Note: the PDK is modified. The flow below ran on ASAP7 with modified .lib files, in which the cells' delays, pin capacitances and power were randomly rescaled. The results are therefore not those of the original ASAP7. The other PDK files (.lef, .gds, wire RC) are unchanged.

## src/rtl/sync_fifo_nbit.sv

```systemverilog
// sync_fifo_nbit: parametrised single-clock FIFO with a registered read port.
// Define FIFO_ERR_FLAG_EN to add sticky overflow/underflow flags with err_clr.
module sync_fifo_nbit #(
    parameter int WIDTH    = 8,
    parameter int DEPTH    = 16,
    parameter int AF_LEVEL = 14,
    parameter int AE_LEVEL = 2
) (
    input  logic                   clk,
    input  logic                   reset_n,
    input  logic                   wr_en,
    input  logic [WIDTH-1:0]       wr_data,
    input  logic                   rd_en,
    output logic [WIDTH-1:0]       rd_data,
    output logic                   full,
    output logic                   empty,
    output logic                   almost_full,
    output logic                   almost_empty,
    output logic [$clog2(DEPTH):0] count
`ifdef FIFO_ERR_FLAG_EN
    ,
    input  logic                   err_clr,
    output logic                   overflow,
    output logic                   underflow
`endif
);

    localparam int AW = $clog2(DEPTH);
    localparam int CW = AW + 1;

    logic [WIDTH-1:0] mem [DEPTH];
    logic [AW-1:0]    wr_ptr;
    logic [AW-1:0]    rd_ptr;
    logic             wr_acc;
    logic             rd_acc;

    // Handshake: wr_en/rd_en are single-cycle requests with no ready return;
    // a request is taken on the edge where its *_acc term is high, else dropped.
    // A read frees a slot in the same edge, so a full FIFO still takes a write.
    assign wr_acc = wr_en & (~full | rd_en);
    assign rd_acc = rd_en & ~empty;

    assign full         = (count == CW'(DEPTH));
    assign empty        = (count == '0);
    assign almost_full  = (count >= CW'(AF_LEVEL));
    assign almost_empty = (count <= CW'(AE_LEVEL));

    // Storage is deliberately left unreset.
    always_ff @(posedge clk) begin
        if (wr_acc) begin
            mem[wr_ptr] <= wr_data;
        end
    end

    always_ff @(posedge clk or negedge reset_n) begin
        if (!reset_n) begin
            wr_ptr  <= '0;
            rd_ptr  <= '0;
            count   <= '0;
            rd_data <= '0;
        end else begin
            if (wr_acc) begin
                wr_ptr <= wr_ptr + AW'(1);
            end
            if (rd_acc) begin
                rd_data <= mem[rd_ptr];
                rd_ptr  <= rd_ptr + AW'(1);
            end
            case ({wr_acc, rd_acc})
                2'b10:   count <= count + CW'(1);
                2'b01:   count <= count - CW'(1);
                default: count <= count;
            endcase
        end
    end

`ifdef FIFO_ERR_FLAG_EN
    // A set condition in the same cycle as err_clr keeps the flag set.
    always_ff @(posedge clk or negedge reset_n) begin
        if (!reset_n) begin
            overflow  <= 1'b0;
            underflow <= 1'b0;
        end else begin
            if (wr_en & full & ~rd_en) begin
                overflow <= 1'b1;
            end else if (err_clr) begin
                overflow <= 1'b0;
            end
            if (rd_en & empty) begin
                underflow <= 1'b1;
            end else if (err_clr) begin
                underflow <= 1'b0;
            end
        end
    end
`endif

endmodule

```

## config.mk

```make
export PLATFORM = asap7
export DESIGN_NAME = sync_fifo_nbit
export DESIGN_NICKNAME = d
export VERILOG_FILES = /design/src/rtl/sync_fifo_nbit.sv
export SDC_FILE = /design/constraint.sdc
export NUM_CORES = 1
export LEC_CHECK = 0
export BUFFER_PORTS_ARGS = -buffer_cell BUFx2_ASAP7_75t_R
export CAP_MARGIN = 20
export CORE_MARGIN = 3
export CORE_UTILIZATION = 45
export CORNER = TC
export DETAILED_ROUTE_END_ITERATION = 12
export SLEW_MARGIN = 20
export SYNTH_ARGS = -nofsm -noshare
export SYNTH_HDL_FRONTEND = slang
export SYNTH_SLANG_ARGS = --single-unit
export TC_NLDM_LIB_FILES = /design/modified/asap7sc7p5t_AO_RVT_TT_nldm_211120.lib /design/modified/asap7sc7p5t_INVBUF_RVT_TT_nldm_220122.lib /design/modified/asap7sc7p5t_OA_RVT_TT_nldm_211120.lib /design/modified/asap7sc7p5t_SIMPLE_RVT_TT_nldm_211120.lib /design/modified/asap7sc7p5t_SEQ_RVT_TT_nldm_220123.lib
```

## constraint.sdc

```tcl
# times in ps, capacitances in fF
create_clock -name clk -period 310 [get_ports clk]
set_input_delay 31 -clock clk [delete_from_list [all_inputs] [get_ports clk]]
set_output_delay 31 -clock clk [all_outputs]
set_load 0.5 [all_outputs]
```

## asap7_excerpts/config.mk

```make
# From asap7/config.mk (excerpt)
# A value set with ?= is a default, which the design's own settings replace.
export DONT_USE_CELLS          = *x1p*_ASAP7* *xp*_ASAP7*
export DONT_USE_CELLS          += SDF* ICG*
export IO_PLACER_H             ?= M4
export IO_PLACER_V             ?= M5
export MIN_ROUTING_LAYER       ?= M2
export MIN_CLK_ROUTING_LAYER   ?= M4
export MAX_ROUTING_LAYER       ?= M7
```

## asap7_excerpts/tech.lef

```lef
# From asap7/lef/asap7_tech_1x_201209.lef (excerpt)
LAYER M2
  TYPE ROUTING ;
  DIRECTION HORIZONTAL ;
  WIDTH 0.018 ;
  PITCH 0.045 0.036 ;
END M2
LAYER M3
  TYPE ROUTING ;
  DIRECTION VERTICAL ;
  PITCH 0.036 ;
  WIDTH 0.018 ;
END M3
LAYER M4
  TYPE ROUTING ;
  DIRECTION HORIZONTAL ;
  PITCH 0.048 ;
  WIDTH 0.024 ;
END M4
LAYER M5
  TYPE ROUTING ;
  DIRECTION VERTICAL ;
  PITCH 0.048 ;
  WIDTH 0.024 ;
END M5
LAYER M6
  TYPE ROUTING ;
  DIRECTION HORIZONTAL ;
  PITCH 0.064 ;
  WIDTH 0.032 ;
END M6
LAYER M7
  TYPE ROUTING ;
  DIRECTION VERTICAL ;
  PITCH 0.064 ;
  WIDTH 0.032 ;
  TYPE ROUTING ;
  DIRECTION VERTICAL ;
END M7
# From asap7/lef/asap7sc7p5t_28_R_1x_220121a.lef (excerpt)
SITE asap7sc7p5t
  CLASS CORE ;
  SIZE 0.054 BY 0.270 ;
END asap7sc7p5t
```

## asap7_excerpts/setRC.tcl

```tcl
# From asap7/setRC.tcl (excerpt)
# kohm/um and fF/um, for estimates until the routed wires are extracted.
set_layer_rc -layer M2 -resistance 4.62311E-02 -capacitance 1.84542E-01
set_layer_rc -layer M3 -resistance 3.63251E-02 -capacitance 1.53955E-01
set_layer_rc -layer M4 -resistance 2.03083E-02 -capacitance 1.89434E-01
set_layer_rc -layer M5 -resistance 1.93005E-02 -capacitance 1.71593E-01
set_layer_rc -layer M6 -resistance 1.18619E-02 -capacitance 1.76146E-01
set_layer_rc -layer M7 -resistance 1.25311E-02 -capacitance 1.47030E-01
set_wire_rc -signal -resistance 3.23151E-02 -capacitance 1.73323E-01
set_wire_rc -clock -resistance 5.13971E-02 -capacitance 1.44549E-01
```

## asap7_excerpts/modified/cells.lib

```liberty
/* modified .lib (not the original values) */
/* An excerpt, not the whole library; the values are the modified ones that the flow read. It holds,
   for a selection of cell families, the type with the most total area after synthesis of the first
   run. Some cells of the worst setup path after synthesis of the first run are included. Some of
   that path's arcs have their delay table, with only the index points near the path's slews and
   loads. Where several tables fit an arc's edges, the slowest sets its delay; tables that set no
   delay on this path are left out. The other tables are samples, cut to their first index points.
   Units and nominal conditions, the same in each file, are given once. Other cells, attributes and
   tables are omitted. */
/* /design/modified/asap7sc7p5t_AO_RVT_TT_nldm_211120.lib (modified) */
library (asap7sc7p5t_AO_RVT_TT_nldm_211120) {
  delay_model : table_lookup;
  capacitive_load_unit (1,ff);
  leakage_power_unit : "1pW";
  time_unit : "1ps";
  voltage_unit : "1V";
  nom_voltage : 0.7;
  lu_table_template (delay_template_7x7_x1) {
    variable_1 : input_net_transition;
    variable_2 : total_output_net_capacitance;
  }
  power_lut_template (power_template_7x7_x1) {
    variable_1 : input_transition_time;
    variable_2 : total_output_net_capacitance;
  }
  cell (AO21x2_ASAP7_75t_R) {
    area : 0.10206;
    leakage_power () {
      value : 209.371;
    }
    pin (Y) {
      direction : output;
      function : "(A1 * A2) + (B)";
      internal_power () {
        related_pin : "B";
        when : "(!A1 * !A2)";
        rise_power (power_template_7x7_x1) {
          index_1 ("5, 10");
          index_2 ("1.44, 2.88, 5.76");
          values ( \
            "0.136888, 0.143702, 0.149805", \
            "0.133968, 0.140464, 0.146852" \
          );
        }
      }
    }
    pin (A1) {
      direction : input;
      capacitance : 0.723241;
    }
    pin (A2) {
      direction : input;
      capacitance : 0.74334;
    }
    pin (B) {
      direction : input;
      capacitance : 0.74418;
    }
  }
  cell (AO221x1_ASAP7_75t_R) {
    area : 0.1458;
    pin (Y) {
      direction : output;
      function : "(A1 * A2) + (B1 * B2) + (C)";
      timing () {
        related_pin : "B2";
        timing_sense : positive_unate;
        timing_type : combinational;
        when : "(A1 * !A2 * B1 * !C)";
        cell_fall (delay_template_7x7_x1) {
          index_1 ("5, 10");
          index_2 ("0.72, 1.44");
          values ( \
            "21.7104, 24.5565", \
            "22.6946, 25.5352" \
          );
        }
      }
    }
    pin (A1) {
      direction : input;
      capacitance : 0.613483;
    }
    pin (A2) {
      direction : input;
      capacitance : 0.568888;
    }
    pin (B1) {
      direction : input;
      capacitance : 0.673187;
    }
    pin (B2) {
      direction : input;
      capacitance : 0.63044;
    }
    pin (C) {
      direction : input;
      capacitance : 0.626155;
    }
  }
}
/* /design/modified/asap7sc7p5t_INVBUF_RVT_TT_nldm_220122.lib (modified) */
library (asap7sc7p5t_INVBUF_RVT_TT_nldm_211120) {
  lu_table_template (delay_template_7x7_x1) {
    variable_1 : input_net_transition;
    variable_2 : total_output_net_capacitance;
  }
  cell (BUFx2_ASAP7_75t_R) {
    area : 0.0729;
    leakage_power () {
      value : 124.148;
    }
    pin (Y) {
      direction : output;
      function : "A";
      timing () {
        related_pin : "A";
        timing_sense : positive_unate;
        timing_type : combinational;
        cell_rise (delay_template_7x7_x1) {
          index_1 ("5, 10");
          index_2 ("2.88, 5.76, 11.52");
          values ( \
            "17.4205, 22.5603, 32.4002", \
            "18.8898, 24.1238, 33.9051" \
          );
        }
      }
    }
    pin (A) {
      direction : input;
      capacitance : 0.571679;
    }
  }
  cell (INVx1_ASAP7_75t_R) {
    area : 0.04374;
    leakage_power () {
      value : 42.4618;
    }
    pin (Y) {
      direction : output;
      function : "!A";
      timing () {
        related_pin : "A";
        timing_sense : negative_unate;
        timing_type : combinational;
        cell_rise (delay_template_7x7_x1) {
          index_1 ("5, 10, 20");
          index_2 ("0.72, 1.44, 2.88");
          values ( \
            "6.42365, 9.15236, 14.4852", \
            "8.0904, 10.8028, 16.101", \
            "10.7817, 14.1998, 19.6831" \
          );
        }
      }
    }
    pin (A) {
      direction : input;
      capacitance : 0.60133;
    }
  }
}
/* /design/modified/asap7sc7p5t_OA_RVT_TT_nldm_211120.lib (modified) */
library (asap7sc7p5t_OA_RVT_TT_nldm_211120) {
  lu_table_template (delay_template_7x7_x1) {
    variable_1 : input_net_transition;
    variable_2 : total_output_net_capacitance;
  }
  cell (OA21x2_ASAP7_75t_R) {
    area : 0.10206;
    leakage_power () {
      value : 232.947;
    }
    pin (Y) {
      direction : output;
      function : "(A1 * B) + (A2 * B)";
      timing () {
        related_pin : "A1";
        timing_sense : positive_unate;
        timing_type : combinational;
        cell_rise (delay_template_7x7_x1) {
          index_1 ("5, 10, 20");
          index_2 ("1.44, 2.88");
          values ( \
            "11.5692, 13.592", \
            "12.4034, 14.4248", \
            "14.219, 16.2098" \
          );
        }
      }
    }
    pin (A1) {
      direction : input;
      capacitance : 0.504762;
    }
    pin (A2) {
      direction : input;
      capacitance : 0.532251;
    }
    pin (B) {
      direction : input;
      capacitance : 0.521115;
    }
  }
}
/* /design/modified/asap7sc7p5t_SIMPLE_RVT_TT_nldm_211120.lib (modified) */
library (asap7sc7p5t_SIMPLE_RVT_TT_nldm_211120) {
  lu_table_template (delay_template_7x7_x1) {
    variable_1 : input_net_transition;
    variable_2 : total_output_net_capacitance;
  }
  power_lut_template (power_template_7x7_x1) {
    variable_1 : input_transition_time;
    variable_2 : total_output_net_capacitance;
  }
  cell (AND2x2_ASAP7_75t_R) {
    area : 0.08748;
    leakage_power () {
      value : 190.228;
    }
    pin (Y) {
      direction : output;
      function : "(A * B)";
      internal_power () {
        related_pin : "B";
        rise_power (power_template_7x7_x1) {
          index_1 ("5, 10");
          index_2 ("1.44, 2.88");
          values ( \
            "0.12607, 0.131777", \
            "0.123635, 0.12928" \
          );
        }
      }
    }
    pin (A) {
      direction : input;
      capacitance : 0.478493;
    }
    pin (B) {
      direction : input;
      capacitance : 0.521059;
    }
  }
  cell (AND5x2_ASAP7_75t_R) {
    area : 0.2916;
    pin (Y) {
      direction : output;
      function : "(A * B * C * D * E)";
      timing () {
        related_pin : "C";
        timing_sense : positive_unate;
        timing_type : combinational;
        cell_rise (delay_template_7x7_x1) {
          index_1 ("40, 80");
          index_2 ("5.76, 11.52");
          values ( \
            "37.9685, 47.0247", \
            "42.1742, 51.4323" \
          );
        }
      }
    }
    pin (A) {
      direction : input;
      capacitance : 0.987441;
    }
    pin (B) {
      direction : input;
      capacitance : 0.939481;
    }
    pin (C) {
      direction : input;
      capacitance : 0.96804;
    }
    pin (D) {
      direction : input;
      capacitance : 0.938142;
    }
    pin (E) {
      direction : input;
      capacitance : 0.925585;
    }
  }
  cell (FAx1_ASAP7_75t_R) {
    area : 0.20412;
    leakage_power () {
      value : 193.092;
    }
    pin (CON) {
      direction : output;
      function : "(!A * !B) + (!A * !CI) + (!B * !CI)";
      timing () {
        related_pin : "CI";
        timing_sense : negative_unate;
        timing_type : combinational;
        when : "(A * !B)";
        cell_fall (delay_template_7x7_x1) {
          index_1 ("10, 20, 40");
          index_2 ("0.72, 1.44");
          values ( \
            "10.0998, 12.8434", \
            "12.0866, 14.8474", \
            "15.6426, 18.9945" \
          );
        }
      }
    }
    pin (SN) {
      direction : output;
      function : "(A * B * !CI) + (A * !B * CI) + (!A * B * CI) + (!A * !B * !CI)";
    }
    pin (A) {
      direction : input;
      capacitance : 2.48467;
    }
    pin (B) {
      direction : input;
      capacitance : 2.71553;
    }
    pin (CI) {
      direction : input;
      capacitance : 2.03247;
    }
  }
  cell (NAND2x1_ASAP7_75t_R) {
    area : 0.08748;
    leakage_power () {
      value : 91.2355;
    }
    pin (Y) {
      direction : output;
      function : "(!A) + (!B)";
      timing () {
        related_pin : "A";
        timing_sense : negative_unate;
        timing_type : combinational;
        cell_rise (delay_template_7x7_x1) {
          index_1 ("5, 10, 20");
          index_2 ("0.72, 1.44, 2.88");
          values ( \
            "9.75447, 12.5408, 17.9754", \
            "11.3669, 14.2448, 19.6612", \
            "14.8057, 17.6292, 23.1128" \
          );
        }
      }
    }
    pin (A) {
      direction : input;
      capacitance : 0.980281;
    }
    pin (B) {
      direction : input;
      capacitance : 0.980428;
    }
  }
  cell (NOR2x1_ASAP7_75t_R) {
    area : 0.08748;
    leakage_power () {
      value : 77.139;
    }
    pin (Y) {
      direction : output;
      function : "(!A * !B)";
      timing () {
        related_pin : "A";
        timing_sense : negative_unate;
        timing_type : combinational;
        cell_rise (delay_template_7x7_x1) {
          index_1 ("5, 10");
          index_2 ("0.72, 1.44, 2.88");
          values ( \
            "5.98252, 7.79102, 11.3538", \
            "6.95173, 8.77451, 12.3558" \
          );
        }
      }
    }
    pin (A) {
      direction : input;
      capacitance : 1.2517;
    }
    pin (B) {
      direction : input;
      capacitance : 1.27147;
    }
  }
  cell (OR2x2_ASAP7_75t_R) {
    area : 0.08748;
    leakage_power () {
      value : 108.134;
    }
    pin (Y) {
      direction : output;
      function : "(A) + (B)";
    }
    pin (A) {
      direction : input;
      capacitance : 0.46618;
    }
    pin (B) {
      direction : input;
      capacitance : 0.479103;
    }
  }
  cell (OR4x1_ASAP7_75t_R) {
    area : 0.10206;
    pin (Y) {
      direction : output;
      function : "(A) + (B) + (C) + (D)";
      timing () {
        related_pin : "D";
        timing_sense : positive_unate;
        timing_type : combinational;
        cell_fall (delay_template_7x7_x1) {
          index_1 ("5, 10, 20");
          index_2 ("0.72, 1.44");
          values ( \
            "26.4053, 29.3363", \
            "27.1329, 30.0548", \
            "28.4753, 31.4122" \
          );
        }
      }
    }
    pin (A) {
      direction : input;
      capacitance : 0.548481;
    }
    pin (B) {
      direction : input;
      capacitance : 0.507707;
    }
    pin (C) {
      direction : input;
      capacitance : 0.503955;
    }
    pin (D) {
      direction : input;
      capacitance : 0.521853;
    }
  }
  cell (TIEHIx1_ASAP7_75t_R) {
    area : 0.04374;
    leakage_power () {
      value : 0.745308;
    }
    pin (H) {
      direction : output;
      function : "1";
    }
  }
  cell (XNOR2x2_ASAP7_75t_R) {
    area : 0.16038;
    leakage_power () {
      value : 250.729;
    }
    pin (Y) {
      direction : output;
      function : "(A * B) + (!A * !B)";
      timing () {
        related_pin : "B";
        timing_sense : negative_unate;
        timing_type : combinational;
        when : "!A";
        cell_rise (delay_template_7x7_x1) {
          index_1 ("10, 20");
          index_2 ("1.44, 2.88");
          values ( \
            "30.3321, 33.6782", \
            "33.3766, 36.7479" \
          );
        }
      }
    }
    pin (A) {
      direction : input;
      capacitance : 0.982382;
    }
    pin (B) {
      direction : input;
      capacitance : 0.949751;
    }
  }
}
/* /design/modified/asap7sc7p5t_SEQ_RVT_TT_nldm_220123.lib (modified) */
library (asap7sc7p5t_SEQ_RVT_TT_nldm_220123) {
  lu_table_template (delay_template_7x7) {
    variable_1 : input_net_transition;
    variable_2 : total_output_net_capacitance;
  }
  power_lut_template (passive_power_template_7x1) {
    variable_1 : input_transition_time;
  }
  cell (DFFASRHQNx1_ASAP7_75t_R) {
    area : 0.37908;
    pin (QN) {
      direction : output;
      function : "IQN";
      timing () {
        related_pin : "CLK";
        timing_sense : non_unate;
        timing_type : rising_edge;
        cell_rise (delay_template_7x7) {
          index_1 ("5, 10, 20");
          index_2 ("2.88, 5.76, 11.52");
          values ( \
            "46.8012, 56.9583, 74.4386", \
            "48.0459, 58.2036, 75.6842", \
            "50.4676, 60.6218, 78.1171" \
          );
        }
      }
    }
    pin (CLK) {
      direction : input;
      capacitance : 0.578624;
    }
    pin (D) {
      direction : input;
      capacitance : 0.702099;
    }
    pin (RESETN) {
      direction : input;
      capacitance : 0.924737;
    }
    pin (SETN) {
      direction : input;
      capacitance : 1.34931;
    }
    ff (IQN,IQNN) {
      clear : "!SETN";
      clocked_on : "CLK";
      next_state : "!D";
      preset : "!RESETN";
    }
  }
  cell (DFFHQNx1_ASAP7_75t_R) {
    area : 0.2916;
    leakage_power () {
      value : 206.763;
    }
    pin (QN) {
      direction : output;
      function : "IQN";
    }
    pin (CLK) {
      direction : input;
      capacitance : 0.59342;
      internal_power () {
        when : "(!D * !QN)";
        fall_power (passive_power_template_7x1) {
          index_1 ("5, 10");
          values ( \
            "0.424639, 0.4221" \
          );
        }
      }
    }
    pin (D) {
      direction : input;
      capacitance : 0.698528;
    }
    ff (IQN,IQNN) {
      clocked_on : "CLK";
      next_state : "!D";
    }
  }
}
```

# results with the modified .lib
; The excerpt's cells in the synthesized netlist of the first run
[synth_cells_by_type]
columns = lib_cell, n, area_um2
row1 = DFFHQNx1, 128, 37.325
row2 = AO21x2, 84, 8.573
row3 = DFFASRHQNx1, 21, 7.961
row4 = AND2x2, 71, 6.211
row5 = BUFx2, 44, 3.208
row6 = INVx1, 72, 3.149
row7 = NAND2x1, 23, 2.012
row8 = OA21x2, 17, 1.735
row9 = XNOR2x2, 10, 1.604
row10 = OR2x2, 11, 0.962
row11 = OR4x1, 3, 0.306
row12 = AND5x2, 1, 0.292
row13 = NOR2x1, 3, 0.262
row14 = FAx1, 1, 0.204
row15 = AO221x1, 1, 0.146
row16 = TIEHIx1, 1, 0.044
row17 = other types (21), 299, 34.992
row18 = all cells, 790, 108.986

; Slew, load and delay along the worst setup path after synthesis of the first run
; OpenSTA, ideal clock, no wires.
[synth_path_start]
kind = flip-flop to flip-flop
launch_clk_at_ps = 0.0
[synth_path_arcs]
columns = lib_cell, arc, edge_in_out, input_transition_ps, fanout, output_load_fF, arc_delay_ps, t_out_ps
row1 = DFFASRHQNx1, CLK->QN, rise->rise, 0.0, 6, 5.87, 56.1, 56.1
row2 = AND5x2, C->Y, rise->rise, 46.2, 7, 4.23, 36.2, 92.3
row3 = OR3x1, C->Y, rise->rise, 20.0, 1, 0.57, 13.3, 105.6
row4 = BUFx2, A->Y, rise->rise, 6.5, 3, 3.52, 19.0, 124.6
row5 = FAx1, CI->CON, rise->fall, 16.5, 2, 1.08, 12.8, 137.4
row6 = OR2x2, B->Y, fall->fall, 21.4, 3, 1.55, 20.2, 157.6
row7 = OR4x1, D->Y, fall->fall, 8.4, 1, 0.62, 26.5, 184.1
row8 = AO221x1, B2->Y, fall->fall, 9.7, 1, 0.84, 23.1, 207.2
row9 = XNOR2x2, B->Y, fall->rise, 10.3, 1, 0.70, 28.7, 235.9
[synth_capture]
arrival_ps = 235.9
required_ps = 296.3
setup_slack_ps = 60.4

# results with the modified .lib
==> results of run 1 <==
## report_power, final
group	internal, mW	leakage (nW)	switching, mW
Combinational	0.676	55.9	0.890
Clock	0.387	6.76	0.258
Sequential	0.818	29.8	0.235
## sequential cells by signal, summed over array words and instances (netlist names)
| signal | cells |
|---|---|
| rd_ptr | 4 |
| wr_ptr | 4 |
| rd_data | 8 |
| count | 5 |
| mem | 128 |
## worst register-to-register path: cells and delay by family, from the launching register on
kind | cells | stage delay [ps]
AO/OA/AOI/OAI | 2 | 47
buffers and inverters | 1 | 27
flip-flops | 1 | 62
AND/OR/NAND/NOR | 2 | 147
## what timing repair did
item                                   in CTS  in global routing
setup buffers                               0                  0
setup endpoints to repair                   0                  0
hold buffers                               10                  0
endpoints found under the hold margin      37                  0
## kinds of logic after synthesis
kind of cell             after synthesis  synth area share
AO/OA/AOI/OAI                        315            0.3347
XOR/XNOR                              11           0.01619
adder cells (fa/ha/maj)                1          0.001873
buffers and inverters                137           0.08468
flip-flops                           149            0.4155
other                                  1         0.0004013
AND/OR/NAND/NOR                      176            0.1466
## how the worst max path moves through the flow
| stage | startpoint | depth (start not counted) | slack [ps] | endpoint |
|---|---|---|---|---|
| after floorplan | count[1]$_DFFE_PN0P_ | 8 | 60 | count[4]$_DFFE_PN0P_ |
| after global placement | count[0]$_DFFE_PN0P_ | 4 | 57 | mem[15][0]$_DFFE_PP_ |
| after detailed placement | count[0]$_DFFE_PN0P_ | 4 | 50 | mem[15][0]$_DFFE_PP_ |
| after CTS | count[0]$_DFFE_PN0P_ | 4 | 49 | mem[15][6]$_DFFE_PP_ |
| after global routing | count[0]$_DFFE_PN0P_ | 5 | 20 | mem[10][1]$_DFFE_PP_ |
| final | count[0]$_DFFE_PN0P_ | 5 | 21 | mem[10][7]$_DFFE_PP_ |
## area by class of cell
type                    count  area share
flip-flops and latches    149      0.3877
well taps                 112     0.02796
tie cells                  21    0.007864
inverters                  72     0.02709
clock buffers              22     0.03845
clock inverters            10    0.007989
repair buffers             53     0.03695
multi-input cells         503      0.4660
## cells in the final DEF, fill, tap and decap left out, types with 4 or more instances in the layout
cell type	n
AND2x2	71
AND3x1	54
AO21x1	89
AO21x2	84
AO222x2	8
AOI211x1	10
AOI21x1	66
AOI221x1	26
BUFx10	16
BUFx2	39
BUFx3	12
BUFx6f	4
DFFASRHQNx1	21
DFFHQNx1	128
INVx1	72
INVx2	4
NAND2x1	23
OA211x2	8
OA21x2	17
OR2x2	11
OR3x1	4
TIEHIx1	21
XNOR2x2	10
## metrics by stage
stage / hold WS (ps) / power (mW) / instance area [um2] / utilization / worst slack, ps
5_1_grt: 0.6452 / 3.382 / 116.8 / 0.4984 / 20.36
2_1_floorplan: 15.76 / 2.482 / 109.9 / - / 60.40
3_5_place_dp: 44.23 / 2.631 / 110.6 / 0.4722 / 49.85
6_report: 2.407 / 3.264 / 116.8 / 0.4984 / 21.42
4_1_cts: 0.6331 / 3.276 / 116.8 / 0.4984 / 48.89
3_3_place_gp: 44.29 / 2.607 / 110.6 / 0.4722 / 56.95
## layer usage
layer  track usage  vias to the layer above
M7               0                        -
M2          0.1444                     4042
M4         0.01552                       50
M3          0.1269                      321
M6               0                        0
M5         0.01587                        0
M1               -                     2759
==> reports/metrics.yaml, run 1 <==
cp_max_fo: 36
whs_path_depth: 3
nets: 830
crit_chain: "AND4x2 -> AOI211x1 -> BUFx6f -> AND2x2 -> AO21x2"
cts_root_buf: "BUFx4"
dpl.cell_count: 900
cts_buffers: 17
dieArea_um2: 464.9
wl_per_cell_um: 2.558
viasPerCell: 7.614
dieHeight_um: 21.56
rrSetupSlack_ps: 21
ys_top_cells_by_area: "DFFHQNx1 34%, AO21x2 7.9%, DFFASRHQNx1 7.3%"
synth_seq_cells: 149
crit_type: "register to register"
stdcell_count: 942
postSynthAreaPerCell_um2: 0.1380
cp.required_ps: 377
clkTransAtPathRegs_ps: 16
hp-start: "wr_en"
synth_largest_area_cell: "DFFHQNx1"
synth-main-ff-cell: "DFFHQNx1"
gp_congestion: 0.5465
synth_seq_area_share: 0.4155
synthToLayoutAreaGrowth_pct: 7.170
timing.reg2reg.worst_path_depth: 5
yosys_warnings: 1
ant_nets: 0
path_buf_inv: 1
fin_tns_setup_ps: 0
ys_types: 37
grt_pass1_wl_um: 3675
track_usage: 0.06260
r2r_start: "count[0]$_DFFE_PN0P_"
r2r_end: "mem[10][7]$_DFFE_PP_"
grt_max_degree: 67
startpoint_type: "register"
core_um2: 234.3
drc: 0
htreeDepth: 4
drt-total-wl_um: 2410
fin_crit_sh: 0.9309
clock_path_buffers: 2
synth_most_common_cell: "DFFHQNx1"
cp_slowest_cell: "DFFASRHQNx1"
start_util: 0.4651
crit_family: "simple AND/OR/NAND/NOR gates"
final_layout_size_suffix_gt1_frac: 0.3675
grt-ovfl-total: 0
grt_pass1_vias: 6605
slew_headroom: 0.4590
vdd_drop_max_mv: 12.89
cp_slowest_stage_delay_ps: 62
arrival_ps: 355
hold_path_end: "wr_ptr[1]$_DFFE_PN0P_"
fillerInstances: 1173
cts.sinks: 149
hold_path.class: "primary input to register"
insertion_delay_ps: 73
cts_tree: "done"
dr_total_vias: 7172
syn_area_um2: 109.0
drv_cap: 0
n_antenna_cell: 0
fmax_mhz: 3465
p_leak_nw: 92.41
drtIter0Drc: 134
timing_hold_violations_final: 0
wl_m3_um: 1196
setup_viol: 0
synthArstFlopShare: 0.1409
tightest_slew_ps: 173.1
crit_path_end_kind: "register"
highest_layer: "M5"
grt_setup_unrepaired: "no"
drt-m2-wl_um: 990
status: "finished clean"
cts_resized: 0
netlist.area_leader.share: 0.3425
finalClockSkew_ps: 5.184
slew_viol_final: 0
port_buffers: 28
first_pass_iters: 4
synth_common_cells: "128 x DFFHQNx1, 89 x AO21x1, 84 x AO21x2, 72 x INVx1, 71 x AND2x2"
p_per_area_nw_per_um2: 27950
multi_input_area_um2: 54.43
pin_count: 29
seq_area_um2: 45.29
die_x_um: 21.56
period_needed_ps: 288.6
rows: 56
hpwlAfterDp_um: 1634
syn_inst: 790
m4WireLength_um: 166
No activity file was read; power rests on OpenSTA's default activity.
==> inputs of run 2 (changes only) <==
--- a/config.mk
+++ b/config.mk
@@ -8,9 +8,11 @@
 export BUFFER_PORTS_ARGS = -buffer_cell BUFx2_ASAP7_75t_R
 export CAP_MARGIN = 20
 export CORE_MARGIN = 3
-export CORE_UTILIZATION = 45
+export CORE_UTILIZATION = 60
 export CORNER = TC
+export CTS_CLUSTER_DIAMETER = 20
 export DETAILED_ROUTE_END_ITERATION = 12
+export PLACE_DENSITY = 0.8
 export SLEW_MARGIN = 20
 export SYNTH_ARGS = -nofsm -noshare
 export SYNTH_HDL_FRONTEND = slang
# results with the modified .lib
==> reports/metrics.yaml, run 2 (synthesis gave the netlist of run 1 again) <==
port_buffers: 28  # unchanged
n_antenna_cell: 0  # unchanged
largest_reg_flops: 128  # unchanged
hpwlAfterDp_um: 1533  # -6.2%
crit_path_end_kind: "register"
rows: 49  # -13%
first_pass_iters: 3  # -1
fin_tns_setup_ps: 0  # unchanged
setup_viol: 0  # unchanged
p_leak_nw: 92.38  # about the same
dpl_cell_area_um2: 110.6  # about the same
wl_m3_um: 1115  # -6.8%
grt_setup_unrepaired: "no"
top_register: "mem"
pin_count: 29  # unchanged
cts_setup_buffers: 0  # unchanged
seq_area_um2: 45.29  # unchanged
track_usage: 0.07019  # +0.007597
cp_max_fo: 36  # unchanged
postCtsHoldBufs: 11  # +1
fillerInstances: 861  # -27%
top_regs: "mem x128, rd_data x8, count x5"
viasPerCell: 7.876  # +3.4%
fin_crit_sh: 0.8490  # -0.08190
startpoint_type: "register"
hold_ws_ps: 2.788  # +0.3806 ps
slew_headroom: 0.4970  # +0.03796
r2r_start: "count[0]$_DFFE_PN0P_"
dieHeight_um: 19.48  # -9.7%
clkTransAtPathRegs_ps: 14  # -2 ps
drv_cap: 0  # unchanged
r2r_end: "mem[13][4]$_DFFE_PP_"
fin_area_um2: 116.3  # -0.46%
start_util: 0.6127  # +0.1476
cts_tree: "done"
drt-total-wl_um: 2231  # -7.4%
period_needed_ps: 263.2  # -25.39 ps
status: "finished clean"
hold_path.class: "primary input to asynchronous set/reset pin"
cts_buffers: 17  # unchanged
grt_max_degree: 67  # unchanged
cts_root_buf: "BUFx4"
cts.sinks: 149  # unchanged
grt-ovfl-total: 0  # unchanged
insertion_delay_ps: 73  # about the same
timing.reg2reg.worst_path_depth: 5  # unchanged
fmax_mhz: 3799  # +9.6%
vdd_drop_max_mv: 9.343  # -28%
timing_hold_violations_final: 0  # unchanged
layout_commonest_cell: "DFFHQNx1"
stdcell_count: 932  # -1.1%
nets: 834  # +0.48%
drc: 0  # unchanged
dieArea_um2: 379.4  # -18%
htreeDepth: 4  # unchanged
multi_input_area_um2: 54.43  # unchanged
grt_pass1_vias: 6568  # -0.56%
die_x_um: 19.48  # -9.7%
drtIter0Drc: 204  # +52%
gp_congestion: 0.5585  # +2.2%
crit_type: "register to register"
rrSetupSlack_ps: 47  # +25 ps
p_total_mw: 3.226  # -1.2%
m4WireLength_um: 254  # +53%
finalClockSkew_ps: 4.981  # -0.2033 ps
final_layout_size_suffix_gt1_frac: 0.3693  # +0.001835
p_per_area_nw_per_um2: 27750  # -0.71%
core_um2: 177.9  # -24%
dr_total_vias: 7340  # +2.3%
drt-m2-wl_um: 819  # -17%
dpl.cell_count: 889  # -1.2%
synthToLayoutAreaGrowth_pct: 6.675
slew_viol_final: 0  # unchanged
wl_per_cell_um: 2.394  # -6.4%
cts_resized: 0  # unchanged
cp.required_ps: 376  # about the same
grt_pass1_wl_um: 3460  # -5.9%
tightest_slew_ps: 161.0  # -12.15 ps
arrival_ps: 330  # -26 ps
ant_nets: 0  # unchanged
clock_path_buffers: 2  # unchanged
layout_common_cells: "128 x DFFHQNx1, 89 x AO21x1, 84 x AO21x2"
-- run 2: changes by cell type in the layout (fill, tap and decap cells not counted) --
cell / before / now
BUFx16f: 3 / 1
INVx5: 0 / 2
INVx3: 3 / 5
INVx1: 72 / 73
INVx4: 2 / 1
INVx2: 4 / 3
BUFx3: 12 / 14
BUFx10: 16 / 18
CKINVDCx5p33: 1 / 0
-- run 2: per-layer routing --
| layer | share of wire | up-vias | track usage |
|---|---|---|---|
| M3 | 0.50 | 468 | 0.1421 |
| M5 | 0.019 | 0 | 0.01690 |
| M1 | - | 2767 | - |
| M7 | 0 | - | 0 |
| M2 | 0.37 | 4060 | 0.1590 |
| M4 | 0.11 | 45 | 0.02096 |
| M6 | 0 | 0 | 0 |
-- run 2: how the worst max path moves through the flow --
stage / from / end
2_1_floorplan: count[1]$_DFFE_PN0P_ / count[4]$_DFFE_PN0P_
4_1_cts: count[1]$_DFFE_PN0P_ / count[4]$_DFFE_PN0P_
6_report: count[0]$_DFFE_PN0P_ / mem[13][4]$_DFFE_PP_
3_3_place_gp: count[1]$_DFFE_PN0P_ / count[4]$_DFFE_PN0P_
3_5_place_dp: count[3]$_DFFE_PN0P_ / count[4]$_DFFE_PN0P_
5_1_grt: count[0]$_DFFE_PN0P_ / mem[13][5]$_DFFE_PP_
-- run 2: critical path, cell delays in order, from the launching register on --
cell and delay (ps):
DFFASRHQNx1 62, AND4x2 50, AOI211x1 22, BUFx10 32
AND2x2 39, AO21x2 22
-- run 2: through the flow --
stage	utilization	worst slack, ps
after CTS	0.6536	56.61
final	0.6536	46.80
after global placement	0.6218	64.07
after detailed placement	0.6218	60.02
after floorplan	-	60.40
after global routing	0.6536	44.02
-- run 2: where the power goes --
group | total (mW) | leakage (nW) | switching [mW] | internal [mW]
registers | 1.06 | 29.8 | 0.240 | 0.818
logic | 1.57 | 56.5 | 0.879 | 0.687
clock network | 0.602 | 6.16 | 0.256 | 0.346
total | 3.23 | 92.4 | 1.37 | 1.85
-- run 2: layout make-up --
type                    instances  share of cell area
flip-flops and latches        149              0.3895
well taps                      98             0.02458
repair buffers                 57             0.04101
multi-input cells             503              0.4681
clock inverters                12            0.007399
clock buffers                  20             0.03424
inverters                      72             0.02721
tie cells                      21            0.007901
